## src/rtl/jam_pkg.sv

```systemverilog
// ---------------------------------------------------------------------------
// jam_pkg
// Shared definitions for the job-assignment scheduler (jam_sched) and its
// cost accumulator (jam_cost_acc).
//   - default widths N, COST_W, SUM_W, CNT_W and the address width IDX_W
//   - MIN_INIT: all-ones start value of the running minimum
//   - state_t: scheduler state encoding
//   - sat_inc: saturating increment for the match counter
// Optional feature macro used by the including modules: JAM_EARLY_ABORT_EN
// ---------------------------------------------------------------------------
package jam_pkg;

    localparam int N      = 8;
    localparam int COST_W = 7;
    localparam int SUM_W  = 10;
    localparam int CNT_W  = 4;
    localparam int IDX_W  = 3;

    localparam logic [IDX_W-1:0] K_LAST   = IDX_W'(N - 1);
    localparam logic [SUM_W-1:0] MIN_INIT = {SUM_W{1'b1}};
    localparam logic [CNT_W-1:0] CNT_MAX  = {CNT_W{1'b1}};

    typedef enum logic [2:0] {
        S_IDLE  = 3'd0,
        S_REQ   = 3'd1,
        S_WAIT  = 3'd2,
        S_FETCH = 3'd3,
        S_ACC   = 3'd4,
        S_CMP   = 3'd5,
        S_DONE  = 3'd6
    } state_t;

    // Match counter increment that sticks at its maximum value.
    function automatic logic [CNT_W-1:0] sat_inc(input logic [CNT_W-1:0] c);
        logic [CNT_W-1:0] r;
        if (c == CNT_MAX) begin
            r = c;
        end else begin
            r = c + {{(CNT_W-1){1'b0}}, 1'b1};
        end
        return r;
    endfunction

endpackage

```

## src/rtl/jam_cost_acc.sv

```systemverilog
// ---------------------------------------------------------------------------
// jam_cost_acc
// Cost-ROM address generator and accumulator for one permutation.
// On i_start_fetch the permutation is latched and N address cycles follow
// (W=k, J=job of worker k). ROM data returns one cycle after its address
// and is added to the running sum in that cycle.
// Ports:
//   CLK, RST        clock, asynchronous active-high reset
//   i_clear         zero the running sum
//   i_start_fetch   latch i_seq and begin the address sequence
//   i_seq           packed permutation, 4-bit nibble per worker (bit 3 unused)
//   i_min           current minimum (only with JAM_EARLY_ABORT_EN)
//   i_cost          ROM data, valid one cycle after o_w/o_j
//   o_w, o_j        ROM worker/job address, 0 while not fetching
//   o_fetch_done    high in the last address cycle
//   o_sum           accumulated cost
//   o_abort         running sum already exceeds i_min (JAM_EARLY_ABORT_EN)
// ---------------------------------------------------------------------------
module jam_cost_acc
    import jam_pkg::*;
(
    input  logic                 CLK,
    input  logic                 RST,
    input  logic                 i_clear,
    input  logic                 i_start_fetch,
    input  logic [4*N-1:0]       i_seq,
`ifdef JAM_EARLY_ABORT_EN
    input  logic [SUM_W-1:0]     i_min,
`endif
    input  logic [COST_W-1:0]    i_cost,
    output logic [IDX_W-1:0]     o_w,
    output logic [IDX_W-1:0]     o_j,
    output logic                 o_fetch_done,
    output logic [SUM_W-1:0]     o_sum,
    output logic                 o_abort
);

    logic [N-1:0][IDX_W-1:0] r_jobs;
    logic [IDX_W-1:0]        r_k;
    logic [IDX_W-1:0]        r_w;
    logic [IDX_W-1:0]        r_j;
    logic                    r_active;
    logic                    r_cost_vld;
    logic [SUM_W-1:0]        r_sum;

    logic [N-1:0][IDX_W-1:0] w_jobs_in;
    logic [N-1:0]            w_unused_bits;
    logic [SUM_W-1:0]        w_sum_next;
    logic                    w_abort;
    logic                    w_fetch_done;

    // Split the packed permutation into 3-bit job indices; bit 3 is dropped.
    always_comb begin
        w_jobs_in     = {(N*IDX_W){1'b0}};
        w_unused_bits = {N{1'b0}};
        for (int i = 0; i < N; i++) begin
            w_jobs_in[i]     = i_seq[4*i +: IDX_W];
            w_unused_bits[i] = i_seq[4*i + 3];
        end
    end

    // Running sum including the cost arriving this cycle, and the abort test on it.
    always_comb begin
        w_sum_next   = r_sum + {{(SUM_W-COST_W){1'b0}}, i_cost};
        w_fetch_done = r_active && (r_k == K_LAST);
`ifdef JAM_EARLY_ABORT_EN
        w_abort      = r_cost_vld && (w_sum_next > i_min);
`else
        w_abort      = 1'b0;
`endif
    end

    // Address sequencer, read-valid pipeline and accumulator.
    always_ff @(posedge CLK or posedge RST) begin
        if (RST) begin
            r_jobs     <= {(N*IDX_W){1'b0}};
            r_k        <= {IDX_W{1'b0}};
            r_w        <= {IDX_W{1'b0}};
            r_j        <= {IDX_W{1'b0}};
            r_active   <= 1'b0;
            r_cost_vld <= 1'b0;
            r_sum      <= {SUM_W{1'b0}};
        end else begin
            // An abort drops the read still in flight.
            r_cost_vld <= r_active && !w_abort;

            if (i_clear) begin
                r_sum <= {SUM_W{1'b0}};
            end else if (r_cost_vld) begin
                r_sum <= w_sum_next;
            end else begin
                r_sum <= r_sum;
            end

            if (i_start_fetch) begin
                r_jobs   <= w_jobs_in;
                r_k      <= {IDX_W{1'b0}};
                r_w      <= {IDX_W{1'b0}};
                r_j      <= w_jobs_in[0];
                r_active <= 1'b1;
            end else if (r_active && !w_abort && !w_fetch_done) begin
                r_k      <= r_k + 3'd1;
                r_w      <= r_k + 3'd1;
                r_j      <= r_jobs[r_k + 3'd1];
                r_active <= 1'b1;
            end else begin
                r_k      <= {IDX_W{1'b0}};
                r_w      <= {IDX_W{1'b0}};
                r_j      <= {IDX_W{1'b0}};
                r_active <= 1'b0;
            end
        end
    end

    assign o_w          = r_w;
    assign o_j          = r_j;
    assign o_fetch_done = w_fetch_done;
    assign o_sum        = r_sum;
    assign o_abort      = w_abort;

endmodule

```

## src/rtl/jam_sched.sv

```systemverilog
// ---------------------------------------------------------------------------
// jam_sched
// Job-assignment scheduler: for each permutation from the permutation engine
// it sums the N worker/job costs from the cost ROM and tracks the minimum
// total and how many permutations reach it.
// Ports:
//   CLK, RST     clock, asynchronous active-high reset
//   start        begin a full search (only accepted in IDLE)
//   perm_req     one-cycle request for the next permutation
//   perm_ack     permutation valid on perm_seq/perm_last (only used in WAIT)
//   perm_seq     packed permutation, nibble i = job for worker i
//   perm_last    this is the final permutation
//   W, J, Cost   cost ROM address and data (data one cycle after address)
//   busy         high outside IDLE
//   MinCost      minimum total cost
//   MatchCount   number of permutations at MinCost (saturating)
//   Valid        one-cycle pulse, results final
// Optional feature: define JAM_EARLY_ABORT_EN to abandon a permutation as
// soon as its running sum exceeds the current minimum.
// ---------------------------------------------------------------------------
module jam_sched
    import jam_pkg::*;
(
    input  logic                 CLK,
    input  logic                 RST,
    input  logic                 start,
    output logic                 perm_req,
    input  logic                 perm_ack,
    input  logic [4*N-1:0]       perm_seq,
    input  logic                 perm_last,
    output logic [IDX_W-1:0]     W,
    output logic [IDX_W-1:0]     J,
    input  logic [COST_W-1:0]    Cost,
    output logic                 busy,
    output logic [SUM_W-1:0]     MinCost,
    output logic [CNT_W-1:0]     MatchCount,
    output logic                 Valid
);

    state_t             r_state;
    state_t             w_next;
    logic               r_perm_req;
    logic               r_busy;
    logic               r_valid;
    logic               r_last;
    logic [SUM_W-1:0]   r_min;
    logic [SUM_W-1:0]   r_min_cost;
    logic [CNT_W-1:0]   r_count;

    logic               w_start_search;
    logic               w_start_fetch;
    logic               w_fetch_done;
    logic               w_abort;
    logic [SUM_W-1:0]   w_sum;

    assign w_start_search = (r_state == S_IDLE) && start;
    assign w_start_fetch  = (r_state == S_WAIT) && perm_ack;

    jam_cost_acc u_acc (
        .CLK           (CLK),
        .RST           (RST),
        .i_clear       (w_start_search | w_start_fetch),
        .i_start_fetch (w_start_fetch),
        .i_seq         (perm_seq),
`ifdef JAM_EARLY_ABORT_EN
        .i_min         (r_min),
`endif
        .i_cost        (Cost),
        .o_w           (W),
        .o_j           (J),
        .o_fetch_done  (w_fetch_done),
        .o_sum         (w_sum),
        .o_abort       (w_abort)
    );

    // Next-state logic; an aborted permutation skips straight to compare/done.
    always_comb begin
        w_next = r_state;
        case (r_state)
            S_IDLE: begin
                if (start) w_next = S_REQ;
                else       w_next = S_IDLE;
            end
            S_REQ:  w_next = S_WAIT;
            S_WAIT: begin
                if (perm_ack) w_next = S_FETCH;
                else          w_next = S_WAIT;
            end
            S_FETCH: begin
                if (w_abort)           w_next = r_last ? S_DONE : S_CMP;
                else if (w_fetch_done) w_next = S_ACC;
                else                   w_next = S_FETCH;
            end
            S_ACC: begin
                if (w_abort) w_next = r_last ? S_DONE : S_CMP;
                else         w_next = S_CMP;
            end
            S_CMP: begin
                if (r_last) w_next = S_DONE;
                else        w_next = S_REQ;
            end
            S_DONE:  w_next = S_IDLE;
            default: w_next = S_IDLE;
        endcase
    end

    // State register and the registered control outputs decoded from the next state.
    always_ff @(posedge CLK or posedge RST) begin
        if (RST) begin
            r_state    <= S_IDLE;
            r_perm_req <= 1'b0;
            r_busy     <= 1'b0;
            r_valid    <= 1'b0;
        end else begin
            r_state    <= w_next;
            r_perm_req <= (w_next == S_REQ);
            r_busy     <= (w_next != S_IDLE);
            r_valid    <= (w_next == S_DONE);
        end
    end

    // Search results: cleared on start, updated by the compare step;
    // the last flag is captured together with the permutation.
    always_ff @(posedge CLK or posedge RST) begin
        if (RST) begin
            r_min      <= MIN_INIT;
            r_min_cost <= {SUM_W{1'b0}};
            r_count    <= {CNT_W{1'b0}};
            r_last     <= 1'b0;
        end else begin
            if (w_start_search) begin
                r_min      <= MIN_INIT;
                r_min_cost <= MIN_INIT;
                r_count    <= {CNT_W{1'b0}};
            end else if (r_state == S_CMP) begin
                if (w_sum < r_min) begin
                    r_min      <= w_sum;
                    r_min_cost <= w_sum;
                    r_count    <= {{(CNT_W-1){1'b0}}, 1'b1};
                end else if (w_sum == r_min) begin
                    r_count    <= sat_inc(r_count);
                end else begin
                    r_count    <= r_count;
                end
            end else begin
                r_count <= r_count;
            end

            if (w_start_fetch) begin
                r_last <= perm_last;
            end else begin
                r_last <= r_last;
            end
        end
    end

    assign perm_req   = r_perm_req;
    assign busy       = r_busy;
    assign Valid      = r_valid;
    assign MinCost    = r_min_cost;
    assign MatchCount = r_count;

endmodule
```

## config.mk

```make
export PLATFORM = ihp-sg13g2
export DESIGN_NAME = jam_sched
export DESIGN_NICKNAME = d
export VERILOG_FILES = /design/src/rtl/jam_pkg.sv /design/src/rtl/jam_cost_acc.sv /design/src/rtl/jam_sched.sv
export SDC_FILE = /design/constraint.sdc
export NUM_CORES = 1
export LEC_CHECK = 0
export BUFFER_PORTS_ARGS = -buffer_cell sg13g2_buf_4
export CORE_MARGIN = 24
export CORE_UTILIZATION = 50
export CTS_CLUSTER_DIAMETER = 150
export DETAILED_ROUTE_END_ITERATION = 10
export GPL_ROUTABILITY_DRIVEN = 0
export PLACE_DENSITY = 0.84
export SYNTH_ARGS = -nofsm -noshare
export SYNTH_HDL_FRONTEND = slang
export SYNTH_SLANG_ARGS = --single-unit
```

## constraint.sdc

```tcl
create_clock -name CLK -period 2.34 [get_ports CLK]
set_input_delay 0.351 -clock CLK [delete_from_list [all_inputs] [get_ports CLK]]
set_output_delay 0.351 -clock CLK [all_outputs]
set_load 0.005 [all_outputs]
```

Word level (Yosys, flattened, before mapping)
Index checks and enable logic that the tools add are counted.
- add/sub/neg operators: 3
- magnitude comparators: 2
- equality and inequality tests: 11
- muxes and demuxes: 23
- bitwise logic cells: 1
- reduce and logical (&&, ||, !) cells: 13
- operators with widths (operator ; number):
    10-bit 2-to-1 mux ; 5
    3-bit 2-to-1 mux ; 7
    4-bit 2-to-1 mux ; 5
    3-bit one-hot mux with 6 select lines ; 1
    3-bit == test (second input constant) ; 4
    10-bit by 7-bit adder with 10-bit output ; 1
    10-bit == test ; 1
    10-bit less-than comparator ; 1
    3-bit binary-select mux with 3-bit select ; 1
    3-bit by 1-bit == test with 1-bit output (second input constant) ; 2
    3-bit by 2-bit == test with 1-bit output (second input constant) ; 2
    2-bit nonzero test ; 3
    3-bit nonzero test ; 2
    4-bit by 1-bit adder with 4-bit output (second input constant) ; 1
    4-bit == test (second input constant) ; 1
    1-bit logical AND ; 4
    3-bit by 4-bit less-than comparator with 1-bit output (second input constant) ; 1
    1-bit 2-to-1 mux ; 4
    3-bit by 1-bit adder with 3-bit output (second input constant) ; 1
    3-bit logical NOT ; 1
    3-bit != test (second input constant) ; 1
    3-bit AND reduction ; 1
    2-bit AND reduction ; 1
    1-bit logical NOT ; 1
    1-bit bitwise OR ; 1
- bits in registers: 73
- bits of input ports: 44
- output and inout port bits: 23
- logic and storage cells: 74

Depth between registers and ports, before layout
Gate-level depths: netlist (run 1).
- depth after elaboration: 6
- depth in mapped cells: 8
- mapped depth without buffers: 6

Cells and area by module
Synthesis (run 1) repeated with hierarchy kept, for this count alone.
- cell total of the unflattened synthesis: 391
- area total of the unflattened synthesis: 6919.8 µm²
- by module, submodules not included (module ; times used ; cells each ; area an instance (µm²) ; seq. area each (µm²)):
    jam_cost_acc ; 1 ; 204 ; 3833.6 ; 2008.5
    jam_sched ; 1 ; 187 ; 3086.1 ; 1518.7

Worst setup path after synthesis (run 1)
OpenSTA, ideal clock, no wires.
- kind: input to register
- start point: input port Cost[1]
- end point: register u_acc.r_sum[6] (netlist: u_acc.o_sum[6])
- setup time: 0.118 ns
- arrival time: 1.156 ns
- data required time: 2.222 ns
- setup slack: 1.067 ns
- stages on the path: 7
- buffers on the path: 1
- cells stage by stage: a22oi_1 -> o21ai_1 -> buf_4 -> a21oi_2 -> nor4_2 -> nand3b_1 -> mux2_1
- longest elaborated chain between the ends: 3
- RTL lines (element ; RTL line ; RTL):
    start: declaration ; jam_sched.sv:33 ; input logic [COST_W-1:0] Cost,
    10-bit by 7-bit adder with 10-bit output ; jam_cost_acc.sv:64 ; w_sum_next = r_sum + {{(SUM_W-COST_W){1'b0}}, i_cost};
    10-bit 2-to-1 mux ; jam_cost_acc.sv:89 ; end else if (r_cost_vld) begin
    10-bit 2-to-1 mux ; jam_cost_acc.sv:87 ; if (i_clear) begin
    end signal: assignment ; jam_cost_acc.sv:88 ; r_sum <= {SUM_W{1'b0}};
    end signal: assignment ; jam_cost_acc.sv:90 ; r_sum <= w_sum_next;
    end signal: assignment ; jam_cost_acc.sv:92 ; r_sum <= r_sum;
    end: declaration ; jam_cost_acc.sv:44 ; logic [SUM_W-1:0] r_sum;
No other way between the ends. The select of a mux whose other input is x is not followed.
A chain may end at the register's enable or synchronous reset.

Worst setup path after layout (run 1)
- start point: register u_acc.r_sum[1] (netlist: u_acc.o_sum[1])
- end point: register u_acc.r_sum[6] (netlist: u_acc.o_sum[6])
- longest elaborated chain between the ends: 3
- RTL lines (element ; RTL line ; RTL):
    start signal: assignment ; jam_cost_acc.sv:82 ; r_sum <= {SUM_W{1'b0}};
    start signal: assignment ; jam_cost_acc.sv:88 ;
    start signal: assignment ; jam_cost_acc.sv:90 ;
    10-bit by 7-bit adder with 10-bit output ; jam_cost_acc.sv:64 ;
    10-bit 2-to-1 mux ; jam_cost_acc.sv:89 ;
    10-bit 2-to-1 mux ; jam_cost_acc.sv:87 ;
No other way between the ends. The select of a mux whose other input is x is not followed.

==> results.yml, run 1 <==
place:
  dp.cells: 447
  placed_area_um2: 7570
  dp.final_hpwl_mm: 9.27
  port_buffers: 58
yosys:
  synth_area_leaders: "dfrbpq_1 (52%), mux2_1 (7.9%), a21oi_1 (5.1%)"
  post_synth_inst_count: 378
  yosysWarnings: 1
  synth_compound_area_share_pct: 14.3
  yosys.area.top_type: "dfrbpq_1"
  synth_seq_cells: 71
  syn_area_um2: 6700
  synth.distinct_cells: 35
  synth_comb_area_leader: "simple AND/OR/NAND/NOR gates"
  synthesis.nets: 422
  ys_seq_area_share_pct: 51.9
  synth_top_area_share_pct: 51.9
  synth.area.mux_share_pct: 9.00
  postSynthAreaPerCell_um2: 17.7
  synth_xor_area_share_pct: 2.38
  synthSimpleGateAreaFrac_pct: 17.7
critical_path:
  r2r_slack_ns: 0.83
  cp.buffers_inverters: 0
  end_kind: "flop"
  cpPeakStageDelay_ns: 0.38
  crit_arrival_ns: 1.72
  critPathLaunchType: "flop"
  worst_ep_required_time_ns: 2.56
  cpMaxStageDelayCell: "o21ai_1"
  r2r-end: "u_acc.o_sum[6]"
  crit_chain: "a22oi_1, o21ai_1, a21oi_2, nor4_2, nand3b_1, mux2_1"
  critical_path_class: "reg -> reg"
  cp_top_family: "compound AO/OA/AOI/OAI gates"
  path_depth: 6
  reg2reg_from: "u_acc.o_sum[1]"
  cp_max_fo: 8
  rr_worst_depth: 6
sta:
  slew_headroom_pct: 82.6
  fin_crit_sh_pct: 64.5
  fin_crit_ns: 1.51
  setup_violations: 0
  clock_skew_ns: 0.00400
  fmax_mhz: 663
  fin_tns_setup_ns: 0
  max_slew.worst_pin.slew_ns: 0.436
  hold_viol: 0
  drv_fanout: 1
  final-max-slew-violation-count: 0
  rsz0062_at_grt: "false"
grt:
  antenna_found_initial: 0
  gr-usage-all-layers_pct: 6.20
  grt_pass1_vias: 2965
  grt_max_degree: 17
  grt.overflow.total: 0
  grt_first_pass_wirelength_mm: 18.7
pwr:
  clkPwrFrac_pct: 18.0
  intPower_w: 0.00356
  p_sw_w: 0.00116
  p_leak_nw: 351
  p_seq_share_pct: 54.7
  pwr-share-comb_pct: 27.3
  switching_share_pct: 24.5
  total_power_w: 0.00471
  power_density_nw_per_um2: 588
  ir_drop_uv: 4890
detailed_routing:
  metal4_length_um: 367
  via_per_inst: 6.21
  firstDrtPassIters: 4
  drc: 0
  drt-wirelength-per-cell_um: 24.6
  dr.first_iter.drc_count: 217
  wirelength_mm: 11.6
  route.metal3.wl_mm: 4.98
  via_count: 2939
  antenna_left: 0
  wl_metal2_mm: 6.28
  topRoutingLayerUsed: "Metal4"
clock_tree:
  cts-htree-levels: 4
  path_clk_slew_ns: 0.03
  cts_buffers: 17
  worstSkewPairLatency_ns: 0.33
  cts_resized: 0
  clock_sinks: 71
  holdBufCountCts: 0
  cts-root-buf: "buf_4"
  clockBufferDepth: 2
  cts_setup_buffers: 0
  cts_tree: "built"
final_layout:
  final_net_count: 510
  fin_util_pct: 63.2
  fillCellCount: 613
  synthToLayoutAreaGrowth_pct: 19.6
  num_antenna_cells: 0
  fin_area_um2: 8010
  finalNonFillerCells: 473
  drive_gt1_share_pct: 18.4
worst_hold_path:
  holdCritStartpoint: "perm_seq[0]"
  holdPathStages: 3
  min_path_type: "in -> reg"
  min_to: "u_acc.o_j[0]"
floorplan:
  fp.dieW_um: 164
  pin_count: 67
  die_h_um: 164
  tap_cells: 0
  core_um2: 12700
  start_util_pct: 52.8
  die_area_um2: 26800
  row_count: 29
run_status:
  status: "finished with violations"
  violations: "fanout limit"
run:
  drv_cap: 0
cells by family after synthesis:
kind of cell,after synthesis
AND/OR/NAND/NOR,127
AO/OA/AOI/OAI,95
flip-flops,71
buffers and inverters,43
multiplexers,31
XOR/XNOR,11
Yosys cell counts:
master / n
a21o_1: 14
a21oi_1: 38
a21oi_2: 3
a221oi_1: 1
a22oi_1: 12
and2_1: 15
and3_1: 5
and4_1: 2
buf_1: 6
buf_2: 5
buf_4: 6
dfrbpq_1: 71
inv_1: 26
mux2_1: 29
mux4_1: 2
nand2_1: 19
nand2b_1: 5
nand3_1: 9
nand3b_1: 3
nand4_1: 9
nor2_1: 33
nor2_2: 2
nor2b_1: 1
nor2b_2: 1
nor3_1: 6
nor3_2: 2
nor4_1: 1
nor4_2: 1
o21ai_1: 27
or2_1: 5
or2_2: 1
or3_1: 4
or4_1: 3
xnor2_1: 5
xor2_1: 6
how the worst max path moves through the flow:
stage                              start              to
final                     u_acc.o_sum[1]  u_acc.o_sum[6]
after global routing      u_acc.o_sum[1]  u_acc.o_sum[8]
after CTS                 u_acc.o_sum[1]  u_acc.o_sum[8]
after detailed placement         Cost[1]  u_acc.o_sum[6]
after global placement           Cost[1]  u_acc.o_sum[6]
after floorplan                      RST   MatchCount[0]
tightest hold or removal path, delay by kind of cell:
family | cells | cell delay (ns)
simple gates | 1 | 0.03
compound gates | 1 | 0.04
buf+inv | 1 | 0.06
state kept, by name (all words and copies together), names as in the netlist:
signal / flops
u_acc.r_jobs: 22
MinCost: 10
r_min: 10
u_acc.o_sum: 10
MatchCount: 4
r_state: 3
u_acc.o_j: 3
u_acc.r_k: 3
Valid: 1
busy: 1
perm_req: 1
r_last: 1
u_acc.r_active: 1
u_acc.r_cost_vld: 1
per-layer routing:
layer / GRT usage [%] / vias to the layer above
Metal1: - / 1567
Metal2: 15.7 / 1303
Metal3: 9.65 / 69
Metal4: 0.153 / 0
Metal5: 0 / -
layout make-up:
cell class                 instances  area (um^2)  area share (%)
timing repair buffer              86         1050            13.1
inverter                          26          142            1.77
clock inverter                     9         49.0           0.612
multi-input combinational        264         2900            36.2
sequential                        71         3480            43.4
clock buffer                      17          392            4.89
cells in the final DEF, fill, tap and decap left out:
cell type / count
or2_1: 5
nor2b_2: 1
nor4_2: 1
o21ai_1: 27
nand2_1: 19
a21oi_1: 38
nand4_1: 9
nor3_2: 2
nor2_2: 2
buf_8: 16
a22oi_1: 12
or2_2: 1
a221oi_1: 1
or3_1: 4
and2_1: 15
buf_2: 2
xnor2_1: 5
buf_1: 26
and3_1: 5
nand3_1: 9
nor4_1: 1
and4_1: 2
xor2_1: 6
a21o_1: 14
nor2_1: 33
dfrbpq_1: 71
or4_1: 3
nand3b_1: 3
nor2b_1: 1
buf_4: 59
mux2_1: 29
nand2b_1: 5
a21oi_2: 3
inv_1: 35
nor3_1: 6
mux4_1: 2
per-stage QoR:
step	setup slack (ns)	hold WS, ns
6_report	0.831	0.189
5_1_grt	0.690	0.165
4_1_cts	0.836	0.174
3_5_place_dp	0.701	0.239
3_3_place_gp	0.733	0.237
2_1_floorplan	0.543	0.221
power groups by stage:
stage / sequential (W) / clock, W / combinational (W)
6_report: 0.00258 / 0.000847 / 0.00129
5_1_grt: 0.00264 / 0.000923 / 0.00143
4_1_cts: 0.00259 / 0.000866 / 0.00129
3_5_place_dp: 0.00260 / 0 / 0.00128
3_3_place_gp: 0.00258 / 0 / 0.00124
2_1_floorplan: 0.00251 / 0 / 0.000983
(Power assumes the default switching activity.)
==> run 2: changes to the inputs <==
clock period = 1.5 ns   (was 2.34 ns; I/O delays follow)
==> results.yml, run 2 (synthesized netlist as in run 1, its figures left out) <==
pwr:
  switching_share_pct: 24.7
  ir_drop_uv: 6810
  pwr-share-comb_pct: 28.0
  p_leak_nw: 342
  clkPwrFrac_pct: 17.9
  intPower_w: 0.00559
  power_density_nw_per_um2: 916
  total_power_w: 0.00742
  p_seq_share_pct: 54.1
  p_sw_w: 0.00183
floorplan:
  pin_count: 67
  tap_cells: 0
  die_area_um2: 26800
  fp.dieW_um: 164
  die_h_um: 164
  start_util_pct: 52.8
  row_count: 29
  core_um2: 12700
detailed_routing:
  via_per_inst: 6.13
  drt-wirelength-per-cell_um: 24.8
  dr.first_iter.drc_count: 246
  via_count: 2959
  drc: 0
  firstDrtPassIters: 4
  wirelength_mm: 12.0
  antenna_left: 0
critical_path:
  end_kind: "flop"
  cp_common_cell: "a21o_1"
  cpPeakStageDelay_ns: 0.27
  critical_path_class: "reg -> reg"
  critPathLaunchType: "flop"
  crit_chain: "xor2_1, nand3_1, a21o_1, and2_1, nor3_2, buf_1, a21o_1"
  rr_worst_depth: 7
  cpMaxStageDelayCell: "dfrbpq_1"
  crit_arrival_ns: 1.57
  worst_ep_required_time_ns: 1.71
  cp_max_fo: 8
sta:
  hold_viol: 0
  timing.hold.ws_ns: 0.0685
  clock_skew_ns: 0.00478
  fin_crit_sh_pct: 90.4
  fmax_mhz: 737
  fin_tns_setup_ns: 0
  setup_violations: 0
  max_slew.worst_pin.slew_ns: 0.222
  rsz0062_at_grt: "false"
  drv_fanout: 1
  fin_crit_ns: 1.36
  final-max-slew-violation-count: 0
  slew_headroom_pct: 91.1
run_status:
  status: "finished with violations"
  violations: "fanout limit"
grt:
  grt.overflow.total: 0
  metal4_usage_pct: 0.0509
  top_usage_layer: "Metal2"
  grtUsagemetal3_pct: 9.79
  grt_first_pass_wirelength_mm: 19.6
  grt_pass1_vias: 3048
  gr-usage-all-layers_pct: 6.44
  grt_max_degree: 17
  antenna_found_initial: 0
  use_metal2_pct: 16.7
clock_tree:
  cts-htree-levels: 4
  clock_sinks: 71
  cts-root-buf: "buf_4"
  path_clk_slew_ns: 0.03
  clockBufferDepth: 2
  worstSkewPairLatency_ns: 0.33
  cts_tree: "built"
  cts_buffers: 17
final_layout:
  fillCellCount: 627
  fin_util_pct: 63.9
  regMostFlops: "u_acc.r_jobs"
  seqCellArea_um2: 3480
  layout_commonest_cell: "dfrbpq_1"
  largest_reg_flops: 22
  drive_gt1_share_pct: 19.0
  num_antenna_cells: 0
  finalNonFillerCells: 483
  multi_input_area_um2: 2900
  layout_common_cells: "dfrbpq_1 (71), buf_4 (59), a21oi_1 (38), inv_1 (34), nor2_1 (33)"
  synthToLayoutAreaGrowth_pct: 21.1
  final_net_count: 520
place:
  port_buffers: 58
  dp.final_hpwl_mm: 9.47
  dp.cells: 457
worst_hold_path:
  holdPathStages: 3
  min_path_type: "in -> reg"
run:
  drv_cap: 0
## run 2: area by class of cell
| class | instances | share of cell area, % |
|---|---|---|
| flip-flops and latches | 71 | 42.9 |
| multi-input cells | 264 | 35.8 |
| repair buffers | 96 | 14.1 |
| clock buffers | 17 | 4.83 |
| inverters | 26 | 1.77 |
| clock inverters | 9 | 0.604 |
## run 2: repair_timing
item                                    4_1_cts  5_1_grt
hold buffers                                  0        0
setup buffers                                 0        0
gates resized for setup                       0        1
endpoints found under the setup margin        0        5
## run 2: final timing paths
| kind | startpoint | end | slack, ns |
|---|---|---|---|
| worst max-delay path | u_acc.o_sum[8] | r_min[4] | 0.14 |
| worst min-delay path | perm_seq[1] | u_acc.r_jobs[1] | 0.07 |
| worst max register to register | u_acc.o_sum[8] | r_min[4] | 0.14 |
| worst min register to register | u_acc.r_active | u_acc.r_cost_vld | 0.25 |
| max in group asynchronous | RST | u_acc.r_jobs[3] | 0.90 |
| min in group asynchronous | RST | u_acc.r_jobs[11] | 0.18 |
## run 2: power groups by stage
stage	combinational, W	sequential (W)	clock (W)
floorplan	0.00153	0.00391	0
global placement	0.00200	0.00401	0
detailed placement	0.00208	0.00404	0
CTS	0.00208	0.00402	0.00135
global route	0.00233	0.00411	0.00143
finish	0.00208	0.00402	0.00133
## run 2: layer usage
metal,routed length (um),part of all wire [%]
Metal2,6540,55
Metal3,5150,43
Metal4,264,2.2
Metal5,0,0
## run 2: through the flow
| stage | area [um^2] | setup slack [ns] |
|---|---|---|
| 2_1_floorplan | 6700 | 0.341 |
| 3_3_place_gp | 7660 | 0.188 |
| 3_5_place_dp | 7660 | 0.122 |
| 4_1_cts | 8100 | 0.111 |
| 5_1_grt | 8110 | 0.0283 |
| 6_report | 8110 | 0.143 |
## run 2: critical path, delay by kind of cell, from the launching register on
| family | cells | cell delay (ns) |
|---|---|---|
| flip-flops | 1 | 0.27 |
| buffers and inverters | 1 | 0.15 |
| AND/OR/NAND/NOR | 3 | 0.38 |
| XOR/XNOR | 1 | 0.16 |
| AO/OA/AOI/OAI | 2 | 0.29 |
